--- src/rtl/bus_arbiter_if.sv ---
// Shared-bus signal bundle between the CPU/DMA requesters, the arbiter and the memory port.
// The arbiter connects through the slave modport; requesters and memory use master.
interface bus_arbiter_if #(
   parameter int ADDR_W = 10,
   parameter int DATA_W = 8
);
   logic              breq_;
   logic              bgrt_;
   logic [ADDR_W-1:0] cpu_addr;
   logic [DATA_W-1:0] cpu_wdata;
   logic              cpu_rw_;
   logic              dma_req_;
   logic              dma_gnt_;
   logic [ADDR_W-1:0] dma_addr;
   logic [DATA_W-1:0] dma_wdata;
   logic              dma_rw_;
   logic              eop_;
   logic              dma_preempt;
   logic              mem_en;
   logic              mem_rw_;
   logic [ADDR_W-1:0] mem_addr;
   logic [DATA_W-1:0] mem_wdata;

   modport slave (
      input  breq_, cpu_addr, cpu_wdata, cpu_rw_,
      input  dma_req_, dma_addr, dma_wdata, dma_rw_, eop_,
      output bgrt_, dma_gnt_, dma_preempt,
      output mem_en, mem_rw_, mem_addr, mem_wdata
   );

   modport master (
      output breq_, cpu_addr, cpu_wdata, cpu_rw_,
      output dma_req_, dma_addr, dma_wdata, dma_rw_, eop_,
      input  bgrt_, dma_gnt_, dma_preempt,
      input  mem_en, mem_rw_, mem_addr, mem_wdata
   );
endinterface

--- src/rtl/bus_arbiter.sv ---
// CPU/DMA shared-bus arbiter: grants one owner at a time, muxes it onto the memory port,
// caps DMA tenure while the CPU waits and inserts one dead cycle on every ownership change.
module bus_arbiter #(
   parameter int ADDR_W      = 10,
   parameter int DATA_W      = 8,
   parameter int MAX_DMA_CYC = 16
) (
   input  logic         clk,
   input  logic         reset,
   bus_arbiter_if.slave bus
);

   typedef enum logic [1:0] {
      IDLE     = 2'd0,
      CPU_OWN  = 2'd1,
      DMA_OWN  = 2'd2,
      HANDOVER = 2'd3
   } state_t;

   typedef enum logic {
      OWNER_CPU = 1'b0,
      OWNER_DMA = 1'b1
   } owner_t;

   localparam int              CNT_W    = (MAX_DMA_CYC > 2) ? $clog2(MAX_DMA_CYC) : 1;
   localparam logic [CNT_W-1:0] CNT_LAST = CNT_W'(MAX_DMA_CYC - 1);

   state_t            r_state;
   state_t            w_nextState;
   logic [CNT_W-1:0]  r_burstCnt;
   logic [CNT_W-1:0]  w_nextBurstCnt;
   owner_t            r_lastOwner;
   owner_t            w_nextLastOwner;
   logic              r_dmaPreempt;
   logic              w_preemptNow;

   logic              w_cpuWants;
   logic              w_dmaWants;
   logic              w_eopSeen;

   logic              w_memEn;
   logic              w_memRw;
   logic [ADDR_W-1:0] w_memAddr;
   logic [DATA_W-1:0] w_memWdata;

   assign w_cpuWants = ~bus.breq_;
   assign w_dmaWants = ~bus.dma_req_;
   assign w_eopSeen  = ~bus.eop_;

   // State, tenure counter, round-robin history and the registered preempt pulse.
   always_ff @(posedge clk or posedge reset) begin
      if (reset) begin
         r_state      <= IDLE;
         r_burstCnt   <= '0;
         r_lastOwner  <= OWNER_CPU;
         r_dmaPreempt <= 1'b0;
      end else begin
         r_state      <= w_nextState;
         r_burstCnt   <= w_nextBurstCnt;
         r_lastOwner  <= w_nextLastOwner;
         r_dmaPreempt <= w_preemptNow;
      end
   end

   // Next-state logic; every exit from an owned state passes through HANDOVER.
   always_comb begin
      w_nextState     = r_state;
      w_nextBurstCnt  = r_burstCnt;
      w_nextLastOwner = r_lastOwner;
      w_preemptNow    = 1'b0;

      case (r_state)
         IDLE: begin
            if (w_cpuWants) begin
               w_nextState = CPU_OWN;
            end else if (w_dmaWants) begin
               w_nextState = DMA_OWN;
            end
         end

         CPU_OWN: begin
            if (!w_cpuWants) begin
               w_nextState     = HANDOVER;
               w_nextLastOwner = OWNER_CPU;
            end
         end

         DMA_OWN: begin
            if (r_burstCnt != CNT_LAST) begin
               w_nextBurstCnt = r_burstCnt + 1'b1;
            end
            // A voluntary release or end-of-process takes precedence over the cap.
            if (!w_dmaWants || w_eopSeen) begin
               w_nextState     = HANDOVER;
               w_nextLastOwner = OWNER_DMA;
               w_nextBurstCnt  = '0;
            end else if (w_cpuWants && (r_burstCnt == CNT_LAST)) begin
               w_nextState     = HANDOVER;
               w_nextLastOwner = OWNER_DMA;
               w_nextBurstCnt  = '0;
               w_preemptNow    = 1'b1;
            end
         end

         HANDOVER: begin
            if ((r_lastOwner == OWNER_CPU) && w_dmaWants) begin
               w_nextState = DMA_OWN;
            end else if ((r_lastOwner == OWNER_DMA) && w_cpuWants) begin
               w_nextState = CPU_OWN;
            end else if (w_cpuWants) begin
               w_nextState = CPU_OWN;
            end else if (w_dmaWants) begin
               w_nextState = DMA_OWN;
            end else begin
               w_nextState = IDLE;
            end
         end

         default: begin
            w_nextState = IDLE;
         end
      endcase
   end

   // Memory port follows the owner; idle and dead cycles park it on a harmless read of 0.
   always_comb begin
      w_memEn    = 1'b0;
      w_memRw    = 1'b1;
      w_memAddr  = '0;
      w_memWdata = '0;
      case (r_state)
         CPU_OWN: begin
            w_memEn    = 1'b1;
            w_memRw    = bus.cpu_rw_;
            w_memAddr  = bus.cpu_addr;
            w_memWdata = bus.cpu_wdata;
         end
         DMA_OWN: begin
            w_memEn    = 1'b1;
            w_memRw    = bus.dma_rw_;
            w_memAddr  = bus.dma_addr;
            w_memWdata = bus.dma_wdata;
         end
         default: begin
            w_memEn = 1'b0;
         end
      endcase
   end

   assign bus.bgrt_       = (r_state != CPU_OWN);
   assign bus.dma_gnt_    = (r_state != DMA_OWN);
   assign bus.dma_preempt = r_dmaPreempt;
   assign bus.mem_en      = w_memEn;
   assign bus.mem_rw_     = w_memRw;
   assign bus.mem_addr    = w_memAddr;
   assign bus.mem_wdata   = w_memWdata;

   // Exclusive grants and a quiet memory port whenever nobody holds the bus.
   assert property (@(posedge clk) disable iff (reset) (bus.bgrt_ || bus.dma_gnt_));
   assert property (@(posedge clk) disable iff (reset)
                    ((bus.bgrt_ && bus.dma_gnt_) |-> !bus.mem_en));

endmodule

--- src/flat_wrapper.sv ---
// flat-port wrapper written by rule: the top's interface ports become plain ports
module bus_arbiter_flat 
#(
   parameter int ADDR_W      = 10,
   parameter int DATA_W      = 8,
   parameter int MAX_DMA_CYC = 16
)
  (clk, reset, bus_breq_, bus_cpu_addr, bus_cpu_wdata, bus_cpu_rw_, bus_dma_req_, bus_dma_addr, bus_dma_wdata, bus_dma_rw_, bus_eop_, bus_bgrt_, bus_dma_gnt_, bus_dma_preempt, bus_mem_en, bus_mem_rw_, bus_mem_addr, bus_mem_wdata);
  bus_arbiter_if #(.ADDR_W(ADDR_W), .DATA_W(DATA_W)) bus_i ();
  input  logic clk;
  input  logic reset;
  input wire logic [$bits(bus_i.breq_)-1:0] bus_breq_;
  input wire logic [$bits(bus_i.cpu_addr)-1:0] bus_cpu_addr;
  input wire logic [$bits(bus_i.cpu_wdata)-1:0] bus_cpu_wdata;
  input wire logic [$bits(bus_i.cpu_rw_)-1:0] bus_cpu_rw_;
  input wire logic [$bits(bus_i.dma_req_)-1:0] bus_dma_req_;
  input wire logic [$bits(bus_i.dma_addr)-1:0] bus_dma_addr;
  input wire logic [$bits(bus_i.dma_wdata)-1:0] bus_dma_wdata;
  input wire logic [$bits(bus_i.dma_rw_)-1:0] bus_dma_rw_;
  input wire logic [$bits(bus_i.eop_)-1:0] bus_eop_;
  output wire logic [$bits(bus_i.bgrt_)-1:0] bus_bgrt_;
  output wire logic [$bits(bus_i.dma_gnt_)-1:0] bus_dma_gnt_;
  output wire logic [$bits(bus_i.dma_preempt)-1:0] bus_dma_preempt;
  output wire logic [$bits(bus_i.mem_en)-1:0] bus_mem_en;
  output wire logic [$bits(bus_i.mem_rw_)-1:0] bus_mem_rw_;
  output wire logic [$bits(bus_i.mem_addr)-1:0] bus_mem_addr;
  output wire logic [$bits(bus_i.mem_wdata)-1:0] bus_mem_wdata;
  assign bus_i.breq_ = bus_breq_;
  assign bus_i.cpu_addr = bus_cpu_addr;
  assign bus_i.cpu_wdata = bus_cpu_wdata;
  assign bus_i.cpu_rw_ = bus_cpu_rw_;
  assign bus_i.dma_req_ = bus_dma_req_;
  assign bus_i.dma_addr = bus_dma_addr;
  assign bus_i.dma_wdata = bus_dma_wdata;
  assign bus_i.dma_rw_ = bus_dma_rw_;
  assign bus_i.eop_ = bus_eop_;
  assign bus_bgrt_ = bus_i.bgrt_;
  assign bus_dma_gnt_ = bus_i.dma_gnt_;
  assign bus_dma_preempt = bus_i.dma_preempt;
  assign bus_mem_en = bus_i.mem_en;
  assign bus_mem_rw_ = bus_i.mem_rw_;
  assign bus_mem_addr = bus_i.mem_addr;
  assign bus_mem_wdata = bus_i.mem_wdata;
  bus_arbiter #(.ADDR_W(ADDR_W), .DATA_W(DATA_W), .MAX_DMA_CYC(MAX_DMA_CYC)) u_core (.clk(clk), .reset(reset), .bus(bus_i));
endmodule
--- config.mk ---
export PLATFORM = asap7
export DESIGN_NAME = bus_arbiter_flat
export DESIGN_NICKNAME = d
export VERILOG_FILES = /design/src/rtl/bus_arbiter_if.sv /design/src/rtl/bus_arbiter.sv /design/src/flat_wrapper.sv
export SDC_FILE = /design/constraint.sdc
export NUM_CORES = 1
export LEC_CHECK = 0
export BUFFER_PORTS_ARGS = -buffer_cell BUFx2_ASAP7_75t_R
export CELL_PAD_IN_SITES_DETAIL_PLACEMENT = 1
export CELL_PAD_IN_SITES_GLOBAL_PLACEMENT = 2
export CORE_MARGIN = 3
export CORE_UTILIZATION = 21
export CORNER = TC
export CTS_CLUSTER_SIZE = 25
export DETAILED_ROUTE_END_ITERATION = 6
export PLACE_DENSITY_LB_ADDON = 0.1
export SLEW_MARGIN = 20
export SYNTH_ARGS = -nofsm -noshare
export SYNTH_HDL_FRONTEND = slang
export SYNTH_SLANG_ARGS = --single-unit
--- constraint.sdc ---
# times in ps, capacitances in fF
create_clock -name clk -period 276 [get_ports clk]
set_clock_uncertainty 15 [all_clocks]
set_input_delay 0 -clock clk [delete_from_list [all_inputs] [get_ports clk]]
set_output_delay 0 -clock clk [all_outputs]
set_load 5 [all_outputs]
==> impl_metrics.csv, run 1 <==
group,metric,value,unit
status,outcome,"finished clean",
sta,max-slew-margin-rel,81.69,%
floorplan,fp.dieH,12.77,um
global_route,grt_use_m4,2.923,%
route,first_iter_violations,38,
layout,nets,199,
layout,antennaDiodeCount,0,
floorplan,start_util,22.18,%
global_route,grt_max_degree,27,
route,drc_errors,0,
synth,yosys.area.top_type_share,31.52,%
sta,slew_violations,0,
synth,synth_flop_cell,"DFFASRHQNx1",
worst_setup_path,cp.required,261,ps
layout,drive_gt1_share,59.74,%
pwr,p_sw_share,52.27,%
pwr,leakage,11.80,nW
sta,tns,0,ps
global_route,use_m2,4.242,%
sta,period_minus_slack,259.9,ps
synth,synth.most_common_cell,"AO22x1",
sta,grt_setup_unrepaired,"no",
synth,netlist_instances,75,
pwr,powerDensity,21180,mW/mm^2
route,vias_per_cell,5.356,
route,drt-total-wl,468,um
clocking,clk_pin_slew_worst_paths,15,ps
synth,synth_common_cells,"AO22x1, INVx1, DFFASRHQNx1, AO21x1",
pwr,p_clk_share,6.3,%
synth,ys_ff_latch,8,
synth,synth_seq_area_share,31.52,%
synth,yosysUniqueCellTypes,22,
floorplan,design.core.area,43.39,um^2
worst_setup_path,start_kind,"flop",
place,dp_hpwl,418.6,um
route,firstDrtPassIters,4,
pwr,vdd_drop_max,2.559,mV
clocking,numClockSinks,8,
clocking,cts_made_buffers,3,
clocking,cts_buffer_depth,2,
synth,synth_area,9.623,um^2
synth,async_reset_ff_share,100.0,%
global_route,grt_pass1_wl,663,um
synth,syn_area_per_cell,0.1283,um^2
global_route,grt_use_total,3.440,%
route,vias,1082,
clocking,clk_latency,37,ps
sta,setup_viol,0,
global_route,grt_pass1_vias,1181,
pwr,power_frac_comb,75.3,%
worst_setup_path,critPathKind,"reg2out",
synth,synth_top_area_cell,"DFFASRHQNx1",
layout,area_delta_synth_final,73.63,%
floorplan,io_pins,66,
place,io_buffers,65,
clocking,cts_tree,"done",
clocking,h-tree-depth,1,
pwr,p_int,0.1688,mW
worst_setup_path,arrival,245,ps
job,drv_cap,0,
pwr,power,0.3538,mW
pwr,seqPwrFrac,18.3,%
worst_setup_path,worst_setup_path_end_kind,"output port",
route,ant_nets,0,
synth,synth_area_leaders,"DFFASRHQNx1, AO22x1, AO21x1, INVx1, OA21x2",
sta,worst_slew_pin_slew,58.60,ps
sta,max_freq,3848,MHz
worst_setup_path,cp_max_fo,26,
sta,fin_crit_sh,94.15,%
layout,fill_cells,300,
global_route,grt_overflow,0,
layout,fin_util,38.51,%
floorplan,dieArea,163.0,um^2
clocking,clock-root-buffer,"BUFx2",
floorplan,fp-row-count,24,
global_route,use_m3,5.475,%
route,wl_per_cell,2.317,um
place,place.gp.congestion,0.5106,
floorplan,die_width,12.77,um
synth,synth_warnings,1,
pwr,switchingPower,0.1850,mW
worst_hold_path,min_path_type,"in2async",
sta,finalHoldViolCount,0,
global_route,grt_busiest_layer,"M3",
==> stage by stage <==
stage          setup slack (ps)  area (um^2)  cells  hold slack [ps]
2_1_floorplan             37.14        9.929     82           -19.42
3_3_place_gp              31.15        15.78    191            2.972
3_5_place_dp              27.56        15.78    191            2.849
4_1_cts                  0.8543        16.43    200           0.6460
5_1_grt                   4.861        16.71    202            1.802
6_report                  16.14        16.71    202            1.280
==> layout by cell type (no fill, tap or decap) <==
master and instances:
AND2x2 3, AND2x4 1, AND2x6 1, AND3x1 1, AO21x1 6, AO221x1 1, AO22x1 18, AOI211x1 1
AOI21x1 2, BUFx2 74, BUFx3 2, DFFASRHQNx1 8, INVx1 9, INVx2 2, NAND2x1 2, NOR2x1 1
OA211x2 1, OA21x2 4, OA22x2 1, OAI21x1 2, OR2x2 2, OR3x1 3, OR5x2 1, TIEHIx1 8
==> critical path: stages (launching register included) <==
cell	delay, ps
DFFASRHQNx1	74
INVx2	21
AND2x6	38
INVx2	18
OA22x2	27
BUFx2	27
==> state kept, by name, indices dropped and copies added, names as in the netlist <==
register and flops:
u_core.r_burstCnt 4, u_core.r_lastOwner 1, u_core.r_state 2, u_core.bus.dma_preempt 1
==> cells by family (layout without fill, tap and decap cells) <==
group / count (synthesis) / after routing / share of synthesized area (%)
simple gates: 15 / 15 / 14.70
compound gates: 36 / 36 / 45.15
flops: 8 / 8 / 31.52
other cells: 1 / 8 / 0.4545
buf+inv: 15 / 87 / 8.182
==> power groups by stage <==
stage | Combinational (mW) | Clock (mW) | Sequential (mW)
after detailed placement | 0.261 | 0 | 0.0652
after global placement | 0.259 | 0 | 0.0647
after CTS | 0.263 | 0.0230 | 0.0644
after global routing | 0.282 | 0.0243 | 0.0661
after floorplan | 0.190 | 0 | 0.0627
final | 0.267 | 0.0224 | 0.0648
==> final cells by class <==
cell class                      count  area (um^2)  area share, %
Tap cell                           48        1.400          8.377
Multi-Input combinational cell     51        5.847          34.99
Timing Repair Buffer               73        5.351          32.02
Tie cell                            8       0.3499          2.094
Inverter                           11       0.5103          3.054
Clock buffer                        3       0.2187          1.309
Sequential cell                     8        3.033          18.15
==> repair_timing <==
item | 4_1_cts | 5_1_grt
hold buffers | 6 | 0
endpoints found under the hold margin | 12 | 0
resized for setup | 0 | 3
setup buffers | 0 | 2
setup endpoints to repair | 0 | 1
==> path summary, 6_finish.rpt <==
path	start	end	slack (ps)	cells past startpoint
max in group asynchronous	reset	u_core.bus.dma_preempt	229	5
min in group clk	bus_dma_req_	u_core.r_state[1]	4	4
min	reset	u_core.r_burstCnt[0]	1	5
max reg2reg	u_core.r_burstCnt[0]	u_core.r_burstCnt[1]	34	4
max	u_core.r_state[1]	bus_mem_rw_	16	5
min reg2reg	u_core.r_burstCnt[3]	u_core.r_burstCnt[3]	51	1
==> routing by layer <==
layer  share of wire (%)  routed length [um]
M5                    27                 126
M4                    14                  64
M3                    35                 163
M6                     0                   0
M2                    24                 113
M7                     0                   0
(Power assumes the default switching activity.)
==> run 2: changes to the inputs <==
- ABC_AREA: unset -> 1
- CAP_MARGIN: unset -> 20
- CORE_UTILIZATION: 21 -> 23
==> impl_metrics.csv, run 2 <==
group,metric,value,unit
layout,layout_commonest_cell,"BUFx2",
pwr,leakage,14.17,nW
global_route,grt_pass1_wl,706,um
route,ant_nets,0,
worst_setup_path,reg2reg_depth,5,
worst_setup_path,rr_startpoint,"u_core.r_burstCnt[0]",
status,outcome,"finished clean",
worst_hold_path,min_path_type,"in2reg",
route,wl_per_cell,2.248,um
synth,syn_area_per_cell,0.1293,um^2
sta,setup_viol,0,
sta,fin_crit_sh,95.19,%
route,wl_m3,159,um
worst_setup_path,rr_endpoint,"u_core.r_burstCnt[3]",
pwr,p_sw_share,54.65,%
global_route,grt_overflow,0,
synth,synth.most_common_cell,"AO22x2",
clocking,numClockSinks,8,
synth,synth_flop_cell,"DFFASRHQNx1",
worst_setup_path,critPathKind,"reg2out",
synth,synth_area,11.50,um^2
sta,period_minus_slack,262.7,ps
synth,synth_warnings,1,
worst_hold_path,worstHoldStart,"bus_dma_req_",
layout,antennaDiodeCount,0,
sta,hold_ws,8.885,ps
pwr,vdd_drop_max,2.202,mV
route,drc_errors,0,
layout,drive_gt1_share,63.37,%
job,drv_cap,0,
layout,area_delta_synth_final,63.62,%
synth,ys_ff_latch,8,
floorplan,fp.dieH,13.07,um
worst_setup_path,cp_max_fo,19,
synth,netlist_instances,89,
layout,largest_register_ffs,4,
synth,yosysUniqueCellTypes,26,
synth,synth_top_area_cell,"DFFASRHQNx1",
synth,synth_area_leaders,"DFFASRHQNx1, AO22x2, OAI21x1, INVx1, NAND2x1",
synth,synth_common_cells,"AO22x2, INVx1, OAI21x1, DFFASRHQNx1",
pwr,power,0.3935,mW
global_route,grt_pass1_vias,1171,
pwr,p_int,0.1785,mW
clocking,cts_buffer_depth,2,
floorplan,die_width,13.07,um
sta,tns,0,ps
floorplan,fp-row-count,25,
pwr,p_clk_share,5.9,%
sta,slew_violations,0,
worst_setup_path,start_kind,"flop",
route,firstDrtPassIters,2,
clocking,cts_tree,"done",
clocking,clock-root-buffer,"BUFx2",
sta,max-slew-margin-rel,81.98,%
clocking,clk_pin_slew_worst_paths,16,ps
route,drt-m2-wl,200,um
clocking,clk_latency,39,ps
synth,synth_seq_area_share,26.36,%
clocking,h-tree-depth,1,
sta,max_freq,3806,MHz
worst_setup_path,worst_setup_path_end_kind,"output port",
place,place.gp.congestion,0.5089,
pwr,switchingPower,0.2151,mW
clocking,cts_made_buffers,3,
global_route,grt_max_degree,23,
sta,worst_slew_pin_slew,57.68,ps
route,m4_length,101,um
route,first_iter_violations,11,
layout,nets,217,
place,dp_hpwl,447.5,um
worst_setup_path,arrival,248,ps
layout,most-common-layout-cells,"BUFx2, AO22x2, INVx1",
worst_hold_path,whs_path_depth,5,
global_route,grt_use_total,3.430,%
floorplan,io_pins,66,
floorplan,design.core.area,47.39,um^2
layout,regMostFlops,"u_core.r_burstCnt",
place,io_buffers,65,
route,drt-total-wl,499,um
pwr,seqPwrFrac,14.6,%
floorplan,dieArea,170.9,um^2
synth,async_reset_ff_share,100.0,%
worst_setup_path,cp.required,261,ps
sta,finalHoldViolCount,0,
synth,yosys.area.top_type_share,26.36,%
worst_setup_path,reg2reg_slack,37,ps
sta,grt_setup_unrepaired,"no",
floorplan,start_util,24.28,%
route,vias_per_cell,5.275,
worst_hold_path,min_to,"u_core.r_state[1]",
pwr,powerDensity,20910,mW/mm^2
layout,largest_registers,"u_core.r_burstCnt: 4 flops, u_core.r_state: 2 flops",
route,vias,1171,
pwr,power_frac_comb,79.5,%
[run 2: through the flow]
stage	cell area [um^2]	std cells	util, %	setup slack [ps]
after CTS	18.76	222	39.60	3.170
after floorplan	11.81	96	-	44.83
after global placement	17.80	209	37.57	38.71
final	18.82	222	39.72	13.28
after global routing	18.82	222	39.72	3.461
after detailed placement	17.80	209	37.57	34.49
[run 2: area by class of cell]
cell class	count	area (um^2)
fillers	340	28.56
flip-flops and latches	8	3.033
inverters	15	0.7727
tie cells	8	0.3499
well taps	50	1.458
repair buffers	77	5.715
clock buffers	3	0.2187
multi-input cells	61	7.275
[run 2: cells by family (layout without fill, tap and decap cells)]
kind of cell           after synthesis  after routing  synth area share, %
AO/OA/AOI/OAI                       35             35                39.67
AND/OR/NAND/NOR                     25             25                22.18
buffers and inverters               19             95                10.01
flip-flops                           8              8                26.36
other                                1              8               0.3802
XOR/XNOR                             1              1                1.394
[run 2: worst max path at each step]
stage / start / to / slack (ps) / depth (start not counted)
after floorplan: u_core.r_state[0] / u_core.r_burstCnt[3] / 45 / 5
after global placement: u_core.r_burstCnt[0] / u_core.r_burstCnt[2] / 39 / 5
after detailed placement: u_core.r_burstCnt[0] / u_core.r_burstCnt[0] / 34 / 5
after CTS: u_core.r_state[1] / bus_mem_rw_ / 3 / 6
after global routing: u_core.r_state[1] / bus_mem_rw_ / 3 / 6
final: u_core.r_state[1] / bus_mem_rw_ / 13 / 6
[run 2: critical path, stage by stage (launching register included)]
cell	delay, ps
DFFASRHQNx1	72
INVx4	18
NOR2x1	18
BUFx6f	30
INVx1	15
OA22x2	24
BUFx2	27
[run 2: metal layers]
metal / vias to the layer above / track usage, % / part of all wire (%)
M1: 471 / - / -
M2: 591 / 7.517 / 40
M3: 86 / 4.924 / 32
M4: 23 / 3.007 / 20
M5: 0 / 1.687 / 7.6
M6: 0 / 0 / 0
M7: - / 0 / 0
[run 2: repair_timing]
item,in CTS,in global routing
setup buffers,1,0
endpoints found under the hold margin,11,0
gates resized for setup,0,3
pin swaps,0,0
hold buffers,9,0
endpoints found under the setup margin,1,1
gates cloned,0,0
[run 2: power by group through the flow]
stage               registers [mW]  clock network, mW  logic [mW]
CTS                         0.0572             0.0237       0.317
finish                      0.0573             0.0233       0.313
global placement            0.0581                  0       0.310
detailed placement          0.0585                  0       0.311
floorplan                   0.0568                  0       0.235
global route                0.0581             0.0249       0.330
==> run 3: changes to the inputs <==
- RECOVER_POWER: unset -> 50
==> impl_metrics.csv, run 3 (synthesis results as in run 2) <==
group,metric,value,unit
worst_hold_path,min_path_type,"in2reg",
clocking,cts_made_buffers,3,
worst_setup_path,critPathKind,"reg2out",
layout,antennaDiodeCount,0,
sta,hold_ws,8.885,ps
route,vias,1171,
floorplan,start_util,24.28,%
pwr,leakage,14.13,nW
clocking,clk_latency,39,ps
clocking,numClockSinks,8,
layout,largest_registers,"u_core.r_burstCnt: 4 flops, u_core.r_state: 2 flops",
clocking,clock-root-buffer,"BUFx2",
job,drv_cap,0,
clocking,h-tree-depth,1,
floorplan,die_width,13.07,um
place,place.gp.congestion,0.5089,
worst_setup_path,arrival,248,ps
layout,drive_gt1_share,63.37,%
route,wl_per_cell,2.248,um
layout,finalInstanceArea,18.81,um^2
global_route,grt_pass1_wl,706,um
route,drt-total-wl,499,um
floorplan,io_pins,66,
floorplan,dieArea,170.9,um^2
layout,nets,217,
floorplan,fp.dieH,13.07,um
sta,max_freq,3805,MHz
sta,tns,0,ps
clocking,cts_buffer_depth,2,
sta,period_minus_slack,262.8,ps
route,first_iter_violations,11,
route,ant_nets,0,
sta,slew_violations,0,
worst_setup_path,start_kind,"flop",
worst_setup_path,cp_max_fo,19,
place,placed_cell_area,17.80,um^2
pwr,vdd_drop_max,2.146,mV
route,drc_errors,0,
pwr,power,0.3926,mW
worst_setup_path,worst_setup_path_end_kind,"output port",
floorplan,fp-row-count,25,
status,outcome,"finished clean",
sta,finalHoldViolCount,0,
place,dp_hpwl,447.5,um
place,dpl_worst_slack,34.49,ps
route,firstDrtPassIters,2,
floorplan,design.core.area,47.39,um^2
worst_setup_path,crit_end,"bus_mem_rw_",
sta,grt_setup_unrepaired,"no",
place,io_buffers,65,
sta,setup_viol,0,
layout,layout_commonest_cell,"BUFx2",
clocking,cts_tree,"done",
layout,fin_util,39.69,%
worst_setup_path,reg2reg_slack,32,ps
global_route,grt_max_degree,23,
clocking,clk_pin_slew_worst_paths,16,ps
worst_setup_path,rr_startpoint,"u_core.r_state[1]",
layout,regMostFlops,"u_core.r_burstCnt",
layout,area_delta_synth_final,63.49,%
place,dp_cells,209,
global_route,grt_overflow,0,
worst_setup_path,rr_endpoint,"u_core.bus.dma_preempt",
global_route,grt_use_total,3.430,%
global_route,grt_pass1_vias,1171,
worst_setup_path,cp-startpoint,"u_core.r_state[1]",
worst_hold_path,worstHoldStart,"bus_dma_req_",
route,vias_per_cell,5.275,
sta,max-slew-margin-rel,81.98,%
sta,worst_slack,13.16,ps
worst_setup_path,cp.required,261,ps
layout,stdcell_count,222,
pwr,powerDensity,20880,mW/mm^2
worst_setup_path,reg2reg_depth,6,
sta,worst_slew_pin_slew,57.68,ps
layout,most-common-layout-cells,"BUFx2, AO22x2, INVx1",
sta,fin_crit_sh,95.23,%
layout,largest_register_ffs,4,
-- run 3: cell count changes in the layout (fill, tap and decap cells not counted) --
cell,delta
BUFx2,+1
BUFx3,-1
-- run 3: repair_timing --
| action | in CTS | in global routing |
|---|---|---|
| setup buffers | 1 | 0 |
| pin swaps | 0 | 0 |
| resized for setup | 0 | 3 |
| hold endpoints to repair | 11 | 0 |
| hold buffers | 9 | 0 |
| setup endpoints to repair | 1 | 1 |
-- run 3: how the worst min path moves through the flow --
| stage | slack, ps | end | cells past startpoint |
|---|---|---|---|
| 2_1_floorplan | -19 | u_core.bus.dma_preempt | 1 |
| 3_3_place_gp | 3 | u_core.r_state[0] | 2 |
| 3_5_place_dp | 4 | u_core.r_state[0] | 2 |
| 4_1_cts | 9 | u_core.r_state[1] | 5 |
| 5_1_grt | 10 | u_core.r_state[1] | 5 |
| 6_report | 9 | u_core.r_state[1] | 5 |
-- run 3: area by class of cell --
cell class | count | area [um^2]
tie | 8 | 0.3499
timing repair buffer | 77 | 5.701
sequential | 8 | 3.033
tap | 50 | 1.458
multi-input combinational | 61 | 7.275
clock buffer | 3 | 0.2187
inverter | 15 | 0.7727
fill | 341 | 28.58
-- run 3: layer usage --
| layer | wire [um] | global-route usage [%] |
|---|---|---|
| M2 | 200 | 7.517 |
| M3 | 159 | 4.924 |
| M4 | 101 | 3.007 |
| M5 | 38 | 1.687 |
| M6 | 0 | 0 |
| M7 | 0 | 0 |
-- run 3: critical path, stage by stage (launching register included) --
cell,delay (ps)
DFFASRHQNx1,72
INVx4,18
NOR2x1,18
BUFx6f,30
INVx1,15
OA22x2,24
BUFx2,28
-- run 3: power by group --
group,internal [mW],total (mW),switching [mW]
Combinational,0.123,0.312,0.189
Sequential,0.0434,0.0573,0.0139
Clock,0.0111,0.0233,0.0121
Total,0.178,0.393,0.215
